$ cat src/rtl/vreg_load_ctrl.sv
// vreg_load_ctrl: sequences vertical_reg through a convolution tile job.
// Each window gets one enable pulse from ISSUE, a K-cycle feature-buffer
// read burst, a wait for shift_done, and a PRESENT phase that holds
// win_valid until downstream acknowledges. Feature banks ping-pong per window.
//
// Build option: define VREG_CTRL_TIMEOUT_EN to add a WAIT_SHIFT watchdog
// that raises a sticky err and aborts the job after TIMEOUT_CYCLES.
//
// Handshakes:
//   buf_rdy/enable : in ISSUE, enable and the first buf_rd_en beat fire in
//                    the cycle buf_rdy is 1; the remaining K-1 read beats
//                    follow unconditionally.
//   win_valid/consume_done : win_valid rises the cycle after shift_done and
//                    stays high until the cycle consume_done is sampled;
//                    it drops on the following cycle.
module vreg_load_ctrl #(
  parameter int CNT_WIDTH      = 16,
  parameter int TIMEOUT_CYCLES = 64
) (
  input  logic                 clk,
  input  logic                 rst,
  input  logic                 start,
  input  logic [1:0]           cfg_kn_size_mode,
  input  logic [CNT_WIDTH-1:0] cfg_num_win,
  input  logic                 cfg_shift_mod,
  input  logic                 buf_rdy,
  input  logic                 shift_done,
  input  logic                 consume_done,
  output logic                 enable,
  output logic                 in_select,
  output logic                 shift_mod,
  output logic [1:0]           kn_size_mode,
  output logic                 buf_rd_en,
  output logic                 win_valid,
  output logic                 busy,
  output logic                 done,
  output logic [CNT_WIDTH-1:0] win_cnt,
  output logic                 err,
  output logic [2:0]           dbg_state
);

  localparam logic [1:0] KERNEL_SIZE_5_MODE = 2'b00;
  localparam logic [1:0] KERNEL_SIZE_3_MODE = 2'b01;
  localparam logic [1:0] KERNEL_SIZE_1_MODE = 2'b10;

  typedef enum logic [2:0] {
    S_IDLE       = 3'd0,
    S_ISSUE      = 3'd1,
    S_WAIT_SHIFT = 3'd2,
    S_PRESENT    = 3'd3,
    S_FINISH     = 3'd4
  } state_t;

  state_t               state_q, state_d;
  logic                 in_sel_q, in_sel_d;
  logic [1:0]           mode_q, mode_d;
  logic                 smod_q, smod_d;
  logic [CNT_WIDTH-1:0] num_win_q, num_win_d;
  logic [CNT_WIDTH-1:0] win_cnt_q, win_cnt_d;
  logic [2:0]           burst_q, burst_d;

  logic [2:0]           k_cols;
  logic                 accept;
  logic                 issue_fire;
  logic                 shift_fire;
  logic                 consume_fire;
  logic                 timeout_fire;
  logic [CNT_WIDTH-1:0] win_cnt_inc;
  logic                 last_win;

`ifdef VREG_CTRL_TIMEOUT_EN
  localparam int WD_W = $clog2(TIMEOUT_CYCLES + 1);
  localparam logic [WD_W-1:0] WD_LAST = WD_W'(TIMEOUT_CYCLES - 1);

  logic [WD_W-1:0] wd_q, wd_d;
  logic            err_q, err_d;
`endif

  // Column count K per window; the unused code 2'b11 loads like 5_MODE.
  always_comb begin
    k_cols = 3'd5;
    case (mode_q)
      KERNEL_SIZE_5_MODE: k_cols = 3'd5;
      KERNEL_SIZE_3_MODE: k_cols = 3'd3;
      KERNEL_SIZE_1_MODE: k_cols = 3'd1;
      default:            k_cols = 3'd5;
    endcase
  end

  // Qualified events; each is only meaningful in its own state.
  always_comb begin
    accept       = (state_q == S_IDLE) && start;
    issue_fire   = (state_q == S_ISSUE) && buf_rdy;
    shift_fire   = (state_q == S_WAIT_SHIFT) && shift_done;
    consume_fire = (state_q == S_PRESENT) && consume_done;
    win_cnt_inc  = (win_cnt_q == {CNT_WIDTH{1'b1}}) ? win_cnt_q
                                                    : win_cnt_q + CNT_WIDTH'(1);
    last_win     = (win_cnt_inc == num_win_q);
`ifdef VREG_CTRL_TIMEOUT_EN
    timeout_fire = (state_q == S_WAIT_SHIFT) && !shift_done && (wd_q == WD_LAST);
`else
    timeout_fire = 1'b0;
`endif
  end

  // State register.
  always_ff @(posedge clk) begin
    if (!rst) begin
      state_q <= S_IDLE;
    end else begin
      state_q <= state_d;
    end
  end

  // Next-state logic.
  always_comb begin
    state_d = state_q;
    case (state_q)
      S_IDLE: begin
        if (start) begin
          state_d = (cfg_num_win == '0) ? S_FINISH : S_ISSUE;
        end
      end
      S_ISSUE: begin
        if (buf_rdy) begin
          state_d = S_WAIT_SHIFT;
        end
      end
      S_WAIT_SHIFT: begin
        if (shift_done) begin
          state_d = S_PRESENT;
        end else if (timeout_fire) begin
          state_d = S_FINISH;
        end
      end
      S_PRESENT: begin
        if (consume_done) begin
          state_d = last_win ? S_FINISH : S_ISSUE;
        end
      end
      S_FINISH: begin
        state_d = S_IDLE;
      end
      default: begin
        state_d = S_IDLE;
      end
    endcase
  end

  // Datapath next values: job config latch, bank toggle, window count, read burst.
  always_comb begin
    in_sel_d  = in_sel_q;
    mode_d    = mode_q;
    smod_d    = smod_q;
    num_win_d = num_win_q;
    win_cnt_d = win_cnt_q;
    burst_d   = burst_q;
`ifdef VREG_CTRL_TIMEOUT_EN
    wd_d      = wd_q;
    err_d     = err_q;
`endif

    if (accept) begin
      mode_d    = cfg_kn_size_mode;
      smod_d    = cfg_shift_mod;
      num_win_d = cfg_num_win;
      win_cnt_d = '0;
      in_sel_d  = 1'b0;
`ifdef VREG_CTRL_TIMEOUT_EN
      err_d     = 1'b0;
`endif
    end

    // The bank flips only once the loaded window is complete, so the select
    // stays put for the enable cycle and the whole burst.
    if (shift_fire) begin
      in_sel_d = ~in_sel_q;
    end

    if (consume_fire) begin
      win_cnt_d = win_cnt_inc;
    end

    // burst_q counts the read beats still owed after the issue cycle.
    if (issue_fire) begin
      burst_d = k_cols - 3'd1;
    end else if (burst_q != 3'd0) begin
      burst_d = burst_q - 3'd1;
    end

`ifdef VREG_CTRL_TIMEOUT_EN
    if (issue_fire) begin
      wd_d = '0;
    end else if ((state_q == S_WAIT_SHIFT) && (wd_q != WD_LAST)) begin
      wd_d = wd_q + WD_W'(1);
    end
    if (timeout_fire) begin
      err_d = 1'b1;
    end
`endif
  end

  // Datapath registers; reset clears config, count, bank and any open burst.
  always_ff @(posedge clk) begin
    if (!rst) begin
      in_sel_q  <= 1'b0;
      mode_q    <= 2'b00;
      smod_q    <= 1'b0;
      num_win_q <= '0;
      win_cnt_q <= '0;
      burst_q   <= 3'd0;
    end else begin
      in_sel_q  <= in_sel_d;
      mode_q    <= mode_d;
      smod_q    <= smod_d;
      num_win_q <= num_win_d;
      win_cnt_q <= win_cnt_d;
      burst_q   <= burst_d;
    end
  end

`ifdef VREG_CTRL_TIMEOUT_EN
  // Watchdog counter and sticky timeout flag.
  always_ff @(posedge clk) begin
    if (!rst) begin
      wd_q  <= '0;
      err_q <= 1'b0;
    end else begin
      wd_q  <= wd_d;
      err_q <= err_d;
    end
  end
`endif

  // Output decode from state and registered datapath.
  always_comb begin
    enable       = issue_fire;
    buf_rd_en    = issue_fire || (burst_q != 3'd0);
    win_valid    = (state_q == S_PRESENT);
    busy         = (state_q != S_IDLE);
    done         = (state_q == S_FINISH);
    in_select    = in_sel_q;
    shift_mod    = smod_q;
    kn_size_mode = mode_q;
    win_cnt      = win_cnt_q;
    dbg_state    = state_q;
`ifdef VREG_CTRL_TIMEOUT_EN
    err          = err_q;
`else
    err          = 1'b0;
`endif
  end

endmodule

$ cat config.mk
export PLATFORM = ihp-sg13g2
export DESIGN_NAME = vreg_load_ctrl
export DESIGN_NICKNAME = d
export VERILOG_FILES = /design/src/rtl/vreg_load_ctrl.sv
export SDC_FILE = /design/constraint.sdc
export NUM_CORES = 1
export LEC_CHECK = 0
export ABC_AREA = 1
export BUFFER_PORTS_ARGS = -buffer_cell sg13g2_buf_4
export CAP_MARGIN = 20
export CORE_MARGIN = 25
export CORE_UTILIZATION = 55
export CTS_CLUSTER_SIZE = 6
export DETAILED_ROUTE_END_ITERATION = 8
export PLACE_DENSITY = 0.8
export SKIP_LAST_GASP = 1
export SYNTH_ARGS = -nofsm -noshare
export SYNTH_HDL_FRONTEND = slang
export SYNTH_SLANG_ARGS = --single-unit
$ cat constraint.sdc
create_clock -name clk -period 2.9 [get_ports clk]
set_input_delay 0.29 -clock clk [delete_from_list [all_inputs] [get_ports clk]]
set_output_delay 0.29 -clock clk [all_outputs]
set_load 0.02 [all_outputs]
==> results of run 1 <==
synth_stat cells:
library cell / instances / area share [%]
xnor2_1: 11 / 3.5
dfrbpq_1: 42 / 45
nor3_1: 3 / 0.60
buf_1: 11 / 1.8
nor3_2: 3 / 1.1
and2_1: 1 / 0.20
a21o_1: 1 / 0.28
tielo: 1 / 0.16
a21oi_1: 42 / 8.4
nand2b_1: 5 / 1.0
nand3_1: 20 / 4.0
xor2_1: 1 / 0.32
tiehi: 1 / 0.16
nor4_1: 4 / 0.96
nor2b_1: 1 / 0.20
o21ai_1: 23 / 4.6
nor2_2: 2 / 0.48
buf_16: 1 / 1.0
nand2_2: 4 / 0.96
inv_1: 43 / 5.2
buf_8: 1 / 0.52
buf_4: 1 / 0.32
and3_1: 1 / 0.28
nand2_1: 79 / 13
nor2_1: 24 / 3.8
nand4_1: 3 / 0.72
a22oi_1: 6 / 1.4
cell usage in the layout, fill, tap and decap left out, types with 4 or more instances in the layout:
cell type and n:
buf_1 16, buf_4 62, nor4_1 4, nand2_2 4, a21oi_1 42, nand3_1 20, inv_1 49, nand2_1 79
nand2b_1 5, dfrbpq_1 42, xnor2_1 11, a22oi_1 6, tiehi 42, nor2_1 24, o21ai_1 23
through the flow:
| step | util [%] | hold slack (ns) | setup WS (ns) |
|---|---|---|---|
| 5_1_grt | 72.9 | 0.195 | 0.203 |
| 6_report | 72.9 | 0.227 | 0.407 |
| 3_3_place_gp | 70.8 | 0.293 | 0.654 |
| 3_5_place_dp | 70.8 | 0.298 | 0.486 |
| 4_1_cts | 72.9 | 0.212 | 0.451 |
| 2_1_floorplan | - | 0.280 | 0.910 |
routing by layer:
metal	GRT usage, %	vias up	wire [um]
Metal3	10.7	53	4150
Metal2	17.6	1058	4940
Metal5	0	-	30
Metal4	0.281	3	409
Metal1	-	1293	-
layout make-up:
class | instances | area [um2]
fill | 393 | 2130
clock inverter | 6 | 32.7
multi-input combinational | 234 | 2060
inverter | 43 | 234
clock buffer | 9 | 131
timing repair buffer | 69 | 885
sequential | 42 | 2060
tie | 43 | 312
cell families (layout without fill, tap and decap cells):
| family | Yosys count | after routing | share of synthesized area, % |
|---|---|---|---|
| XOR/XNOR | 12 | 12 | 3.84 |
| AO/OA/AOI/OAI | 72 | 72 | 14.7 |
| buffers and inverters | 57 | 127 | 8.76 |
| AND/OR/NAND/NOR | 150 | 150 | 27.0 |
| flip-flops | 42 | 42 | 45.4 |
| other | 2 | 43 | 0.320 |
critical path, cell delays in order (launching register included):
cell and delay [ns]:
dfrbpq_1 0.27, nand2_2 0.10, nor3_2 0.18, nand4_1 0.25, nor3_2 0.18, nand4_1 0.24, nor3_2 0.13, nand3_1 0.21
buf_1 0.19, buf_4 0.12, nand3_1 0.04, nand2_1 0.06, nor2_1 0.07, nand2_1 0.07, nor2_2 0.08, nand3_1 0.09
a21oi_1 0.08
power by group:
| part | switching, uW | internal [uW] |
|---|---|---|
| sequential | 49.5 | 941 |
| clock | 139 | 120 |
| combinational | 308 | 193 |
| total | 497 | 1250 |
registers in the layout (all words and copies together) (netlist names):
name and cells:
dbg_state 3, in_select 1, shift_mod 1, num_win_q 16, win_cnt 16, kn_size_mode 2
burst_q 3
worst max-delay path by stage:
stage                                  from                        end  slack [ns]  cells past startpoint
finish              win_cnt[0]$_SDFFE_PN0P_  dbg_state[2]$_SDFFE_PN0P_        0.41                     16
global route        win_cnt[0]$_SDFFE_PN0P_  dbg_state[2]$_SDFFE_PN0P_        0.20                     16
CTS                 win_cnt[0]$_SDFFE_PN0P_  dbg_state[2]$_SDFFE_PN0P_        0.45                     16
detailed placement  win_cnt[0]$_SDFFE_PN0P_  dbg_state[2]$_SDFFE_PN0P_        0.49                     16
global placement    win_cnt[0]$_SDFFE_PN0P_  dbg_state[2]$_SDFFE_PN0P_        0.65                     15
floorplan           win_cnt[0]$_SDFFE_PN0P_  dbg_state[2]$_SDFFE_PN0P_        0.91                     15
==> summary.md, run 1 <==
| Metric | Value |
|---|---|
| Final Skew | 0.00558 ns |
| Slew Limit Fails | 0 |
| Final Net Count | 467 |
| Largest net degree at the start of global routing | 9 |
| TritonCTS clock tree | built |
| Number of global-route vias before repair | 2410 |
| Worst slew pin tran | 0.318 ns |
| CP max FO | 8 |
| Status | completed |
| Cts hold-fix bufs | 0 |
| FMAX | 401 MHz |
| Leak | 0.163 uW |
| Reg2Reg Depth | 16 |
| PwrDens | 306 mW/mm2 |
| Clock transition at path regs | 0.05 ns |
| Syn avg cell area | 13.5 um2 |
| Row count | 23 |
| Post-route ant nets | 0 |
| Hold Path End | shift_mod$_SDFFE_PN0P_ |
| DR iter-0 viols | 179 |
| Cell Area, Placed | 0.00555 mm2 |
| Initial Util | 57.8% |
| Unrepaired setup endpoints after global routing | false |
| Final Hold Viols | 0 |
| Tmin final | 2.49 ns |
| Global-route wire length before repair | 15200 um |
| Synthesized instance count | 335 |
| YS warnings | 1 |
| Final WL | 9540 um |
| Placed cells | 431 |
| DIE HEIGHT | 141 um |
| Well Taps | 0 |
| Longest Clk Path Bufs | 2 |
| IO Port Bufs | 52 |
| Drt drc | 0 |
| Detailed Routing Iterations Pass 1 | 4 |
| Critical Path Start Type | flip-flop |
| GPL Wtd Cong | 0.516 |
| H-Tree Level Count | 3 |
| Wire per inst | 21.4 um |
| Worst Hold Class | in2reg |
| Total gr overflow | 0 |
| Worst-skew pair later-pin latency | 0.23 ns |
| Resize count post-CTS | 0 |
| Worst hold path cell count | 3 |
| Hold path startpoint | cfg_shift_mod |
| Worst R2R End | dbg_state[2]$_SDFFE_PN0P_ |
| Setup bufs post-CTS | 0 |
| Top-level I/O count | 54 |
| Max-cap violations | 0 |
| Number of synthesized register bits | 42 |
| Max-fanout violation count | 0 |
| Via density | 5.40 |
| Core Box Area | 0.00785 mm2 |
| Rel. slew slack | 87.3% |
| TritonCTS Sinks | 42 |
| CTS buffer count | 9 |
| Post-Synthesis Cell Area | 0.00453 mm2 |
| HPWL Detailed | 7970 um |
| Layout area overhead | 26.1% |
| Final std cells w/o fill | 446 |
| Unique masters post-synth | 27 |
| WS Path Type | reg2reg |
| FF-to-FF Start | win_cnt[0]$_SDFFE_PN0P_ |
| Setup TNS | 0 ns |
| Crit share post-route | 86.0% |
| Final setup viols | 0 |
| Peak VDD IR | 4.51 mV |
| Chip Width | 141 um |
| GR Util All Layers | 6.93% |
| Ratio of cells with drive above 1 in the final layout | 15.9% |
| Clock root buffer | buf_4 |
| Design area | 0.00572 mm2 |
| WP data arrival | 2.60 ns |
| Overall power | 1750 uW |
| Vias | 2407 |
| Initial antenna violation count | 0 |
| Critical path required time | 3.00 ns |
| Diodes inserted | 0 |
| R2r setup slk | 0.41 ns |
| CP endpoint kind | flip-flop |
| Post-synthesis sequential area ratio | 45.4% |
| Die footprint | 0.0198 mm2 |
Note: power is estimated with default switching activity, not from simulation.
==> run 2: changes to the inputs <==
- CELL_PAD_IN_SITES_DETAIL_PLACEMENT: not set -> 0
- CELL_PAD_IN_SITES_GLOBAL_PLACEMENT: not set -> 2
- CORE_UTILIZATION: 55 -> 37
- PLACE_DENSITY: 0.8 -> 0.86
==> run 2 against run 1 <==
Sequential cell count unchanged. Utilization is 24 points lower. Sequential power about the same. Final cell count unchanged. First-iteration DRC count shrank 32%. Clock-buffer cell count unchanged. Via count decreased by 3.6%. Combinational power about the same. Global-route usage decreased by 1.4 points. Clock power about the same. Setup slack worse by 0.028 ns. Critical endpoint unchanged. Largest cell class unchanged.
==> summary.md, run 2 (synthesis gave the netlist of run 1 again) <==
| Metric | Value |
|---|---|
| GPL Wtd Cong | 0.526 (was 0.516) |
| Diodes inserted | 0 (unchanged) |
| WP buf/inv | 2 (unchanged) |
| HPWL Detailed | 8330 um (was 7970 um) |
| Cts hold-fix bufs | 0 (unchanged) |
| Rel. slew slack | 85.7% (was 87.3%) |
| Resize count post-CTS | 0 (unchanged) |
| Most common cell after layout, fill and taps aside | nand2_1 (unchanged) |
| Final Skew | 0.00541 ns (was 0.00558 ns) |
| Global-route wire length before repair | 15900 um (was 15200 um) |
| PwrDens | 306 mW/mm2 (about the same) |
| GR Util All Layers | 5.53% (was 6.93%) |
| WP data arrival | 2.63 ns (was 2.60 ns) |
| CP top delay family | simple AND/OR/NAND/NOR gates (unchanged) |
| Unrepaired setup endpoints after global routing | false (unchanged) |
| Longest Clk Path Bufs | 2 (unchanged) |
| Core Box Area | 0.0116 mm2 (was 0.00785 mm2) |
| Slowest cell on crit path | nand3_1 (was dfrbpq_1) |
| Ratio of cells with drive above 1 in the final layout | 15.9% (unchanged) |
| Detailed Routing Iterations Pass 1 | 4 (unchanged) |
| Commonest cells after routing, fill and taps aside | 79 x nand2_1, 61 x buf_4, 49 x inv_1 (was 79 x nand2_1, 62 x buf_4, 49 x inv_1) |
| FMAX | 397 MHz (was 401 MHz) |
| Well Taps | 0 (unchanged) |
| FF-to-FF Start | win_cnt[0]$_SDFFE_PN0P_ (unchanged) |
| Drt drc | 0 (unchanged) |
| CP max FO | 8 (unchanged) |
| Final Hold Viols | 0 (unchanged) |
| Worst slew pin tran | 0.358 ns (was 0.318 ns) |
| Leak | 0.388 uW (was 0.163 uW) |
| DR iter-0 viols | 121 (was 179) |
| Placed cells | 431 (unchanged) |
| Post-route ant nets | 0 (unchanged) |
| Slew Limit Fails | 0 (unchanged) |
| Global route hottest layer | Metal2 (unchanged) |
| Hold path startpoint | cfg_shift_mod (unchanged) |
| CTS buffer count | 9 (unchanged) |
| Tmin final | 2.52 ns (was 2.49 ns) |
| Initial Util | 39.0% (was 57.8%) |
| Max-fanout violation count | 0 (unchanged) |
| CP Cell Sequence | nand2_2 -> nor3_2 -> nand4_1 -> nor3_2 -> nand4_1 -> nor3_2 -> nand3_1 -> buf_1 -> buf_2 -> nand2_2 -> xnor2_1 -> nand3_1 -> nor2_2 -> nand3_1 -> a21oi_1 (was nand2_2 -> nor3_2 -> nand4_1 -> nor3_2 -> nand4_1 -> nor3_2 -> nand3_1 -> buf_1 -> buf_4 -> nand3_1 -> nand2_1 -> nor2_1 -> nand2_1 -> nor2_2 -> nand3_1 -> a21oi_1) |
| Final std cells w/o fill | 446 (unchanged) |
| Critical Path Start Type | flip-flop (unchanged) |
| Clock transition at path regs | 0.05 ns (about the same) |
| TritonCTS Sinks | 42 (unchanged) |
| Final Net Count | 467 (unchanged) |
| DIE HEIGHT | 161 um (was 141 um) |
| WS Path Type | reg2reg (unchanged) |
| Metal2 Track Usage GR | 13.5% (was 17.6%) |
| Initial antenna violation count | 0 (unchanged) |
| IO Port Bufs | 52 (unchanged) |
| Setup bufs post-CTS | 0 (unchanged) |
| Die footprint | 0.0258 mm2 (was 0.0198 mm2) |
| Worst path max stage delay | 0.29 ns (was 0.27 ns) |
| Metal4 usage | 0% (was 0.281%) |
| R2r setup slk | 0.38 ns (was 0.41 ns) |
| Total gr overflow | 0 (unchanged) |
| Top-level I/O count | 54 (unchanged) |
| Via density | 5.20 (was 5.40) |
| Final setup viols | 0 (unchanged) |
| Final WL | 9980 um (was 9540 um) |
| Worst hold margin | 0.218 ns (was 0.227 ns) |
| Critical Path Source | win_cnt[0]$_SDFFE_PN0P_ (unchanged) |
| Wire per inst | 22.4 um (was 21.4 um) |
| Worst-skew pair later-pin latency | 0.23 ns (about the same) |
| Chip Width | 161 um (was 141 um) |
| Number of global-route vias before repair | 2434 (was 2410) |
| Largest net degree at the start of global routing | 9 (unchanged) |
| Status | completed (unchanged) |
| Clock root buffer | buf_4 (unchanged) |
| TritonCTS clock tree | built (unchanged) |
| Metal3 usage | 9.13% (was 10.7%) |
| Row count | 28 (was 23) |
| CP endpoint kind | flip-flop (unchanged) |
| H-Tree Level Count | 3 (unchanged) |
| Max-cap violations | 0 (unchanged) |
| Critical path required time | 3.01 ns (was 3.00 ns) |
| Crit share post-route | 86.9% (was 86.0%) |
| Setup TNS | 0 ns (unchanged) |
| Vias | 2321 (was 2407) |
| Layout area overhead | 26.0% (was 26.1%) |
| Peak VDD IR | 2.40 mV (was 4.51 mV) |
| Worst Hold Class | in2reg (unchanged) |
==> run 2: cell count changes in the layout (fill, tap and decap cells not counted) <==
cell and change:
buf_4 -1, buf_2 +1
==> run 2: worst min-delay path: cells and delay by family <==
family / cells / cell delay [ns]
buffers and inverters: 2 / 0.09
AOI/OAI and AO/OA: 1 / 0.05
==> run 2: cell type report <==
| class | count | area, um2 |
|---|---|---|
| Timing Repair Buffer | 69 | 880 |
| Tie cell | 43 | 312 |
| Sequential cell | 42 | 2060 |
| Clock inverter | 6 | 32.7 |
| Clock buffer | 9 | 131 |
| Inverter | 43 | 234 |
| Fill cell | 744 | 5920 |
| Multi-Input combinational cell | 234 | 2060 |
==> run 2: where the power goes <==
group          switching [uW]  internal, uW
clock network             139           120
logic                     307           193
registers                46.9           941
==> run 2: worst paths after layout <==
check,end,depth (start not counted)
min,shift_mod$_SDFFE_PN0P_,3
max,dbg_state[2]$_SDFFE_PN0P_,15
min reg2reg,num_win_q[3]$_SDFFE_PN0P_,2
max reg2reg,dbg_state[2]$_SDFFE_PN0P_,15
==> run 2: per-layer routing <==
layer | up-vias | wire length, um
Metal5 | - | 0
Metal1 | 1292 | -
Metal3 | 34 | 4490
Metal4 | 0 | 177
Metal2 | 995 | 5320
==> run 2: through the flow <==
stage                     instance area (um2)  power, uW  util, %  setup slack (ns)
after floorplan                          4830       1300        -             0.910
after detailed placement                 5550       1510     47.7             0.384
after global routing                     5710       1870     49.1            0.0290
after CTS                                5710       1770     49.1             0.354
after global placement                   5550       1500     47.7             0.524
final                                    5710       1750     49.1             0.379
==> run 3: changes to the inputs <==
- ABC_AREA: 1 -> not set
- BUFFER_PORTS_ARGS: -buffer_cell sg13g2_buf_4 -> not set
- CORE_UTILIZATION: 37 -> 44
- DONT_BUFFER_PORTS: not set -> 1
==> run 3 against run 2 <==
Final area down 2.3%. Sequential share of layout area up 0.86 points. Clock skew is 0.013 ns higher. Sequential power fell by 13%. Non-clock buffer count is 54 lower. Largest power group unchanged. Highest routed layer unchanged.
==> summary.md, run 3 <==
| Metric | Value |
|---|---|
| Status | completed (unchanged) |
| Worst hold path cell count | 1 (was 3) |
| Worst-skew pair later-pin latency | 0.24 ns (was 0.23 ns) |
| TritonCTS Sinks | 42 (unchanged) |
| Syn avg cell area | 15.5 um2 (was 13.5 um2) |
| IO Port Bufs | 0 (was 52) |
| Layout area overhead | 6.00% (was 26.0%) |
| Slew Limit Fails | 0 (unchanged) |
| Initial Util | 45.8% (was 39.0%) |
| Top-level I/O count | 54 (unchanged) |
| Diodes inserted | 0 (unchanged) |
| CP endpoint kind | flip-flop (unchanged) |
| FF-to-FF Start | win_cnt[2]$_SDFFE_PN0P_ (was win_cnt[0]$_SDFFE_PN0P_) |
| Number of global-route vias before repair | 2486 (was 2434) |
| Peak VDD IR | 2.27 mV (was 2.40 mV) |
| PwrDens | 235 mW/mm2 (was 306 mW/mm2) |
| WP data arrival | 2.12 ns (was 2.63 ns) |
| Final WL | 10800 um (was 9980 um) |
| Cts hold-fix bufs | 0 (unchanged) |
| Drt drc | 0 (unchanged) |
| Hold Path End | num_win_q[14]$_SDFFE_PN0P_ (was shift_mod$_SDFFE_PN0P_) |
| Largest net degree at the start of global routing | 40 (was 9) |
| GR Util All Layers | 5.85% (was 5.53%) |
| Reg2Reg Depth | 8 (was 15) |
| Placed cells | 376 (was 431) |
| Ratio of cells with drive above 1 in the final layout | 5.88% (was 15.9%) |
| Commonest cells after routing, fill and taps aside | 42 x dfrbpq_1, 42 x tiehi, 32 x and2_1 (was 79 x nand2_1, 61 x buf_4, 49 x inv_1) |
| Hold path startpoint | rst (was cfg_shift_mod) |
| XOR/XNOR Fraction of Synth Area | 4.69% (was 3.84%) |
| Overall power | 1310 uW (was 1750 uW) |
| Row count | 28 (unchanged) |
| Compound-Gate Fraction of Synth Area | 14.1% (was 14.7%) |
| Final Skew | 0.0182 ns (was 0.00541 ns) |
| CTS buffer count | 9 (unchanged) |
| Final setup viols | 0 (unchanged) |
| HPWL Detailed | 8600 um (was 8330 um) |
| Slowest cell on crit path | nand4_1 (was nand3_1) |
| Max-fanout violation count | 0 (unchanged) |
| Final Hold Viols | 0 (unchanged) |
| Detailed Routing Iterations Pass 1 | 4 (unchanged) |
| Final std cells w/o fill | 391 (was 446) |
| Unique masters post-synth | 39 (was 27) |
| Area contributors post-synth | dfrbpq_1 39%, mux2_1 7.2%, and2_1 5.5%, o21ai_1 5.3%, a22oi_1 3.3% (was dfrbpq_1 45%, nand2_1 13%, a21oi_1 8.4%, inv_1 5.2%, o21ai_1 4.6%) |
| CP max FO | 8 (unchanged) |
| Post-synthesis sequential area ratio | 39.1% (was 45.4%) |
| Resize count post-CTS | 0 (unchanged) |
| Clock root buffer | buf_4 (unchanged) |
| DIE HEIGHT | 159 um (was 161 um) |
| Total gr overflow | 0 (unchanged) |
| Unrepaired setup endpoints after global routing | false (unchanged) |
| CP top delay family | simple AND/OR/NAND/NOR gates (unchanged) |
| Crit share post-route | 69.5% (was 86.9%) |
| Post-Synthesis Cell Area | 0.00526 mm2 (was 0.00453 mm2) |
| Area leader, netlist | dfrbpq_1 (unchanged) |
| Core Box Area | 0.0115 mm2 (was 0.0116 mm2) |
| Wire per inst | 27.6 um (was 22.4 um) |
| H-Tree Level Count | 3 (unchanged) |
| Worst Hold Class | in2reg (unchanged) |
| Setup TNS | 0 ns (unchanged) |
| Setup bufs post-CTS | 0 (unchanged) |
| DR iter-0 viols | 105 (was 121) |
| Chip Width | 159 um (was 161 um) |
| Count leader, synth | dfrbpq_1 (was nand2_1) |
| Die footprint | 0.0254 mm2 (was 0.0258 mm2) |
| CP Cell Sequence | nand4_1 -> nor4_2 -> or3_1 -> and4_1 -> nand4_1 -> nor4_2 -> nand3_1 -> a21oi_1 (was nand2_2 -> nor3_2 -> nand4_1 -> nor3_2 -> nand4_1 -> nor3_2 -> nand3_1 -> buf_1 -> buf_2 -> nand2_2 -> xnor2_1 -> nand3_1 -> nor2_2 -> nand3_1 -> a21oi_1) |
| Initial antenna violation count | 0 (unchanged) |
| Max-cap violations | 0 (unchanged) |
| Multiplexer share of the synthesized area | 8.38% (was 0%) |
| WP buf/inv | 0 (was 2) |
| Worst slew pin tran | 0.659 ns (was 0.358 ns) |
| Well Taps | 0 (unchanged) |
| Tmin final | 2.02 ns (was 2.52 ns) |
| Fin worst setup slack | 0.885 ns (was 0.379 ns) |
| WS Path Type | reg2reg (unchanged) |
| GPL Wtd Cong | 0.497 (was 0.526) |
| Setup WS pre-CTS | 0.907 ns (was 0.384 ns) |
| FMAX | 496 MHz (was 397 MHz) |
| Longest Clk Path Bufs | 2 (unchanged) |
| Top post-synthesis cells by count | 42 x dfrbpq_1, 32 x and2_1, 31 x o21ai_1 (was 79 x nand2_1, 43 x inv_1, 42 x a21oi_1, 42 x dfrbpq_1, 24 x nor2_1) |
| Worst hold margin | 0.134 ns (was 0.218 ns) |
| Simple-Gate Fraction of Synth Area | 27.2% (was 27.0%) |
| Largest family of logic cells by synthesized area | simple AND/OR/NAND/NOR gates (unchanged) |
| Number of synthesized register bits | 42 (unchanged) |
| TritonCTS clock tree | built (unchanged) |
| Worst path max stage delay | 0.40 ns (was 0.29 ns) |
| Worst R2R End | dbg_state[2]$_SDFFE_PN0P_ (unchanged) |
| Leak | 0.380 uW (was 0.388 uW) |
| Final Net Count | 412 (was 467) |
| Global-route wire length before repair | 16900 um (was 15900 um) |
| R2r setup slk | 0.88 ns (was 0.38 ns) |
| Via density | 6.05 (was 5.20) |
| Rel. slew slack | 73.7% (was 85.7%) |
| Area share of the largest cell type after synthesis | 39.1% (was 45.4%) |
| Clock transition at path regs | 0.06 ns (was 0.05 ns) |
| Critical Path Start Type | flip-flop (unchanged) |
| YS warnings | 1 (unchanged) |
| Post-route ant nets | 0 (unchanged) |
| Critical path required time | 3.01 ns (about the same) |
| Ys flop type | dfrbpq_1 (unchanged) |
| Vias | 2367 (was 2321) |
| Synthesized instance count | 340 (was 335) |
run 3: cell count changes after synthesis, moves of 12 or more:
cell | previous run | this run
nand2_1 | 79 | 15
and2_1 | 1 | 32
inv_1 | 43 | 14
a21oi_1 | 42 | 14
mux2_1 | 0 | 21
nor2b_1 | 1 | 16
nor3_1 | 3 | 15
run 3: worst max path at each step:
stage,startpoint,to,slack [ns],depth (start not counted)
global placement,win_cnt[2]$_SDFFE_PN0P_,dbg_state[2]$_SDFFE_PN0P_,0.95,8
finish,win_cnt[2]$_SDFFE_PN0P_,dbg_state[2]$_SDFFE_PN0P_,0.88,8
floorplan,win_cnt[0]$_SDFFE_PN0P_,dbg_state[0]$_SDFFE_PN0P_,1.20,10
CTS,win_cnt[2]$_SDFFE_PN0P_,dbg_state[2]$_SDFFE_PN0P_,0.88,8
global route,win_cnt[2]$_SDFFE_PN0P_,dbg_state[2]$_SDFFE_PN0P_,0.72,8
detailed placement,win_cnt[2]$_SDFFE_PN0P_,dbg_state[2]$_SDFFE_PN0P_,0.91,8
run 3: area by class of cell:
cell class              instances  area (um2)
fillers                       714        5900
multi-input cells             262        2860
flip-flops and latches         42        2060
tie cells                      43         312
clock buffers                   9         131
repair buffers                 15         109
inverters                      14        76.2
clock inverters                 6        32.7
run 3: logic make-up (layout without fill, tap and decap cells):
family,after synthesis,count (layout)
flip-flops,42,42
multiplexers,24,24
AND/OR/NAND/NOR,148,148
AO/OA/AOI/OAI,73,73
buffers and inverters,34,44
XOR/XNOR,17,17
other,2,43
run 3: where the power goes:
| group | internal (uW) | switching (uW) | total, uW |
|---|---|---|---|
| logic | 95.3 | 96.4 | 192 |
| clock network | 120 | 145 | 266 |
| registers | 827 | 27.9 | 855 |
| total | 1040 | 270 | 1310 |
run 3: through the flow:
| step | instance area [um2] | utilization [%] |
|---|---|---|
| after global placement | 5420 | 47.2 |
| after floorplan | 5560 | - |
| after detailed placement | 5420 | 47.2 |
| after global routing | 5580 | 48.6 |
| after CTS | 5580 | 48.6 |
| final | 5580 | 48.6 |
run 3: layer usage:
metal	part of all wire (%)	routed length, um	GRT usage (%)	vias up
Metal5	0	0	0	-
Metal4	1.5	160	0.0175	0
Metal3	49	5240	10.1	31
Metal2	50	5390	13.6	1034
Metal1	-	-	-	1302
run 3: worst register-to-register path, stage by stage (launching register included):
cell	delay, ns
dfrbpq_1	0.33
nand4_1	0.40
nor4_2	0.32
or3_1	0.15
and4_1	0.16
nand4_1	0.14
nor4_2	0.19
nand3_1	0.11
a21oi_1	0.09
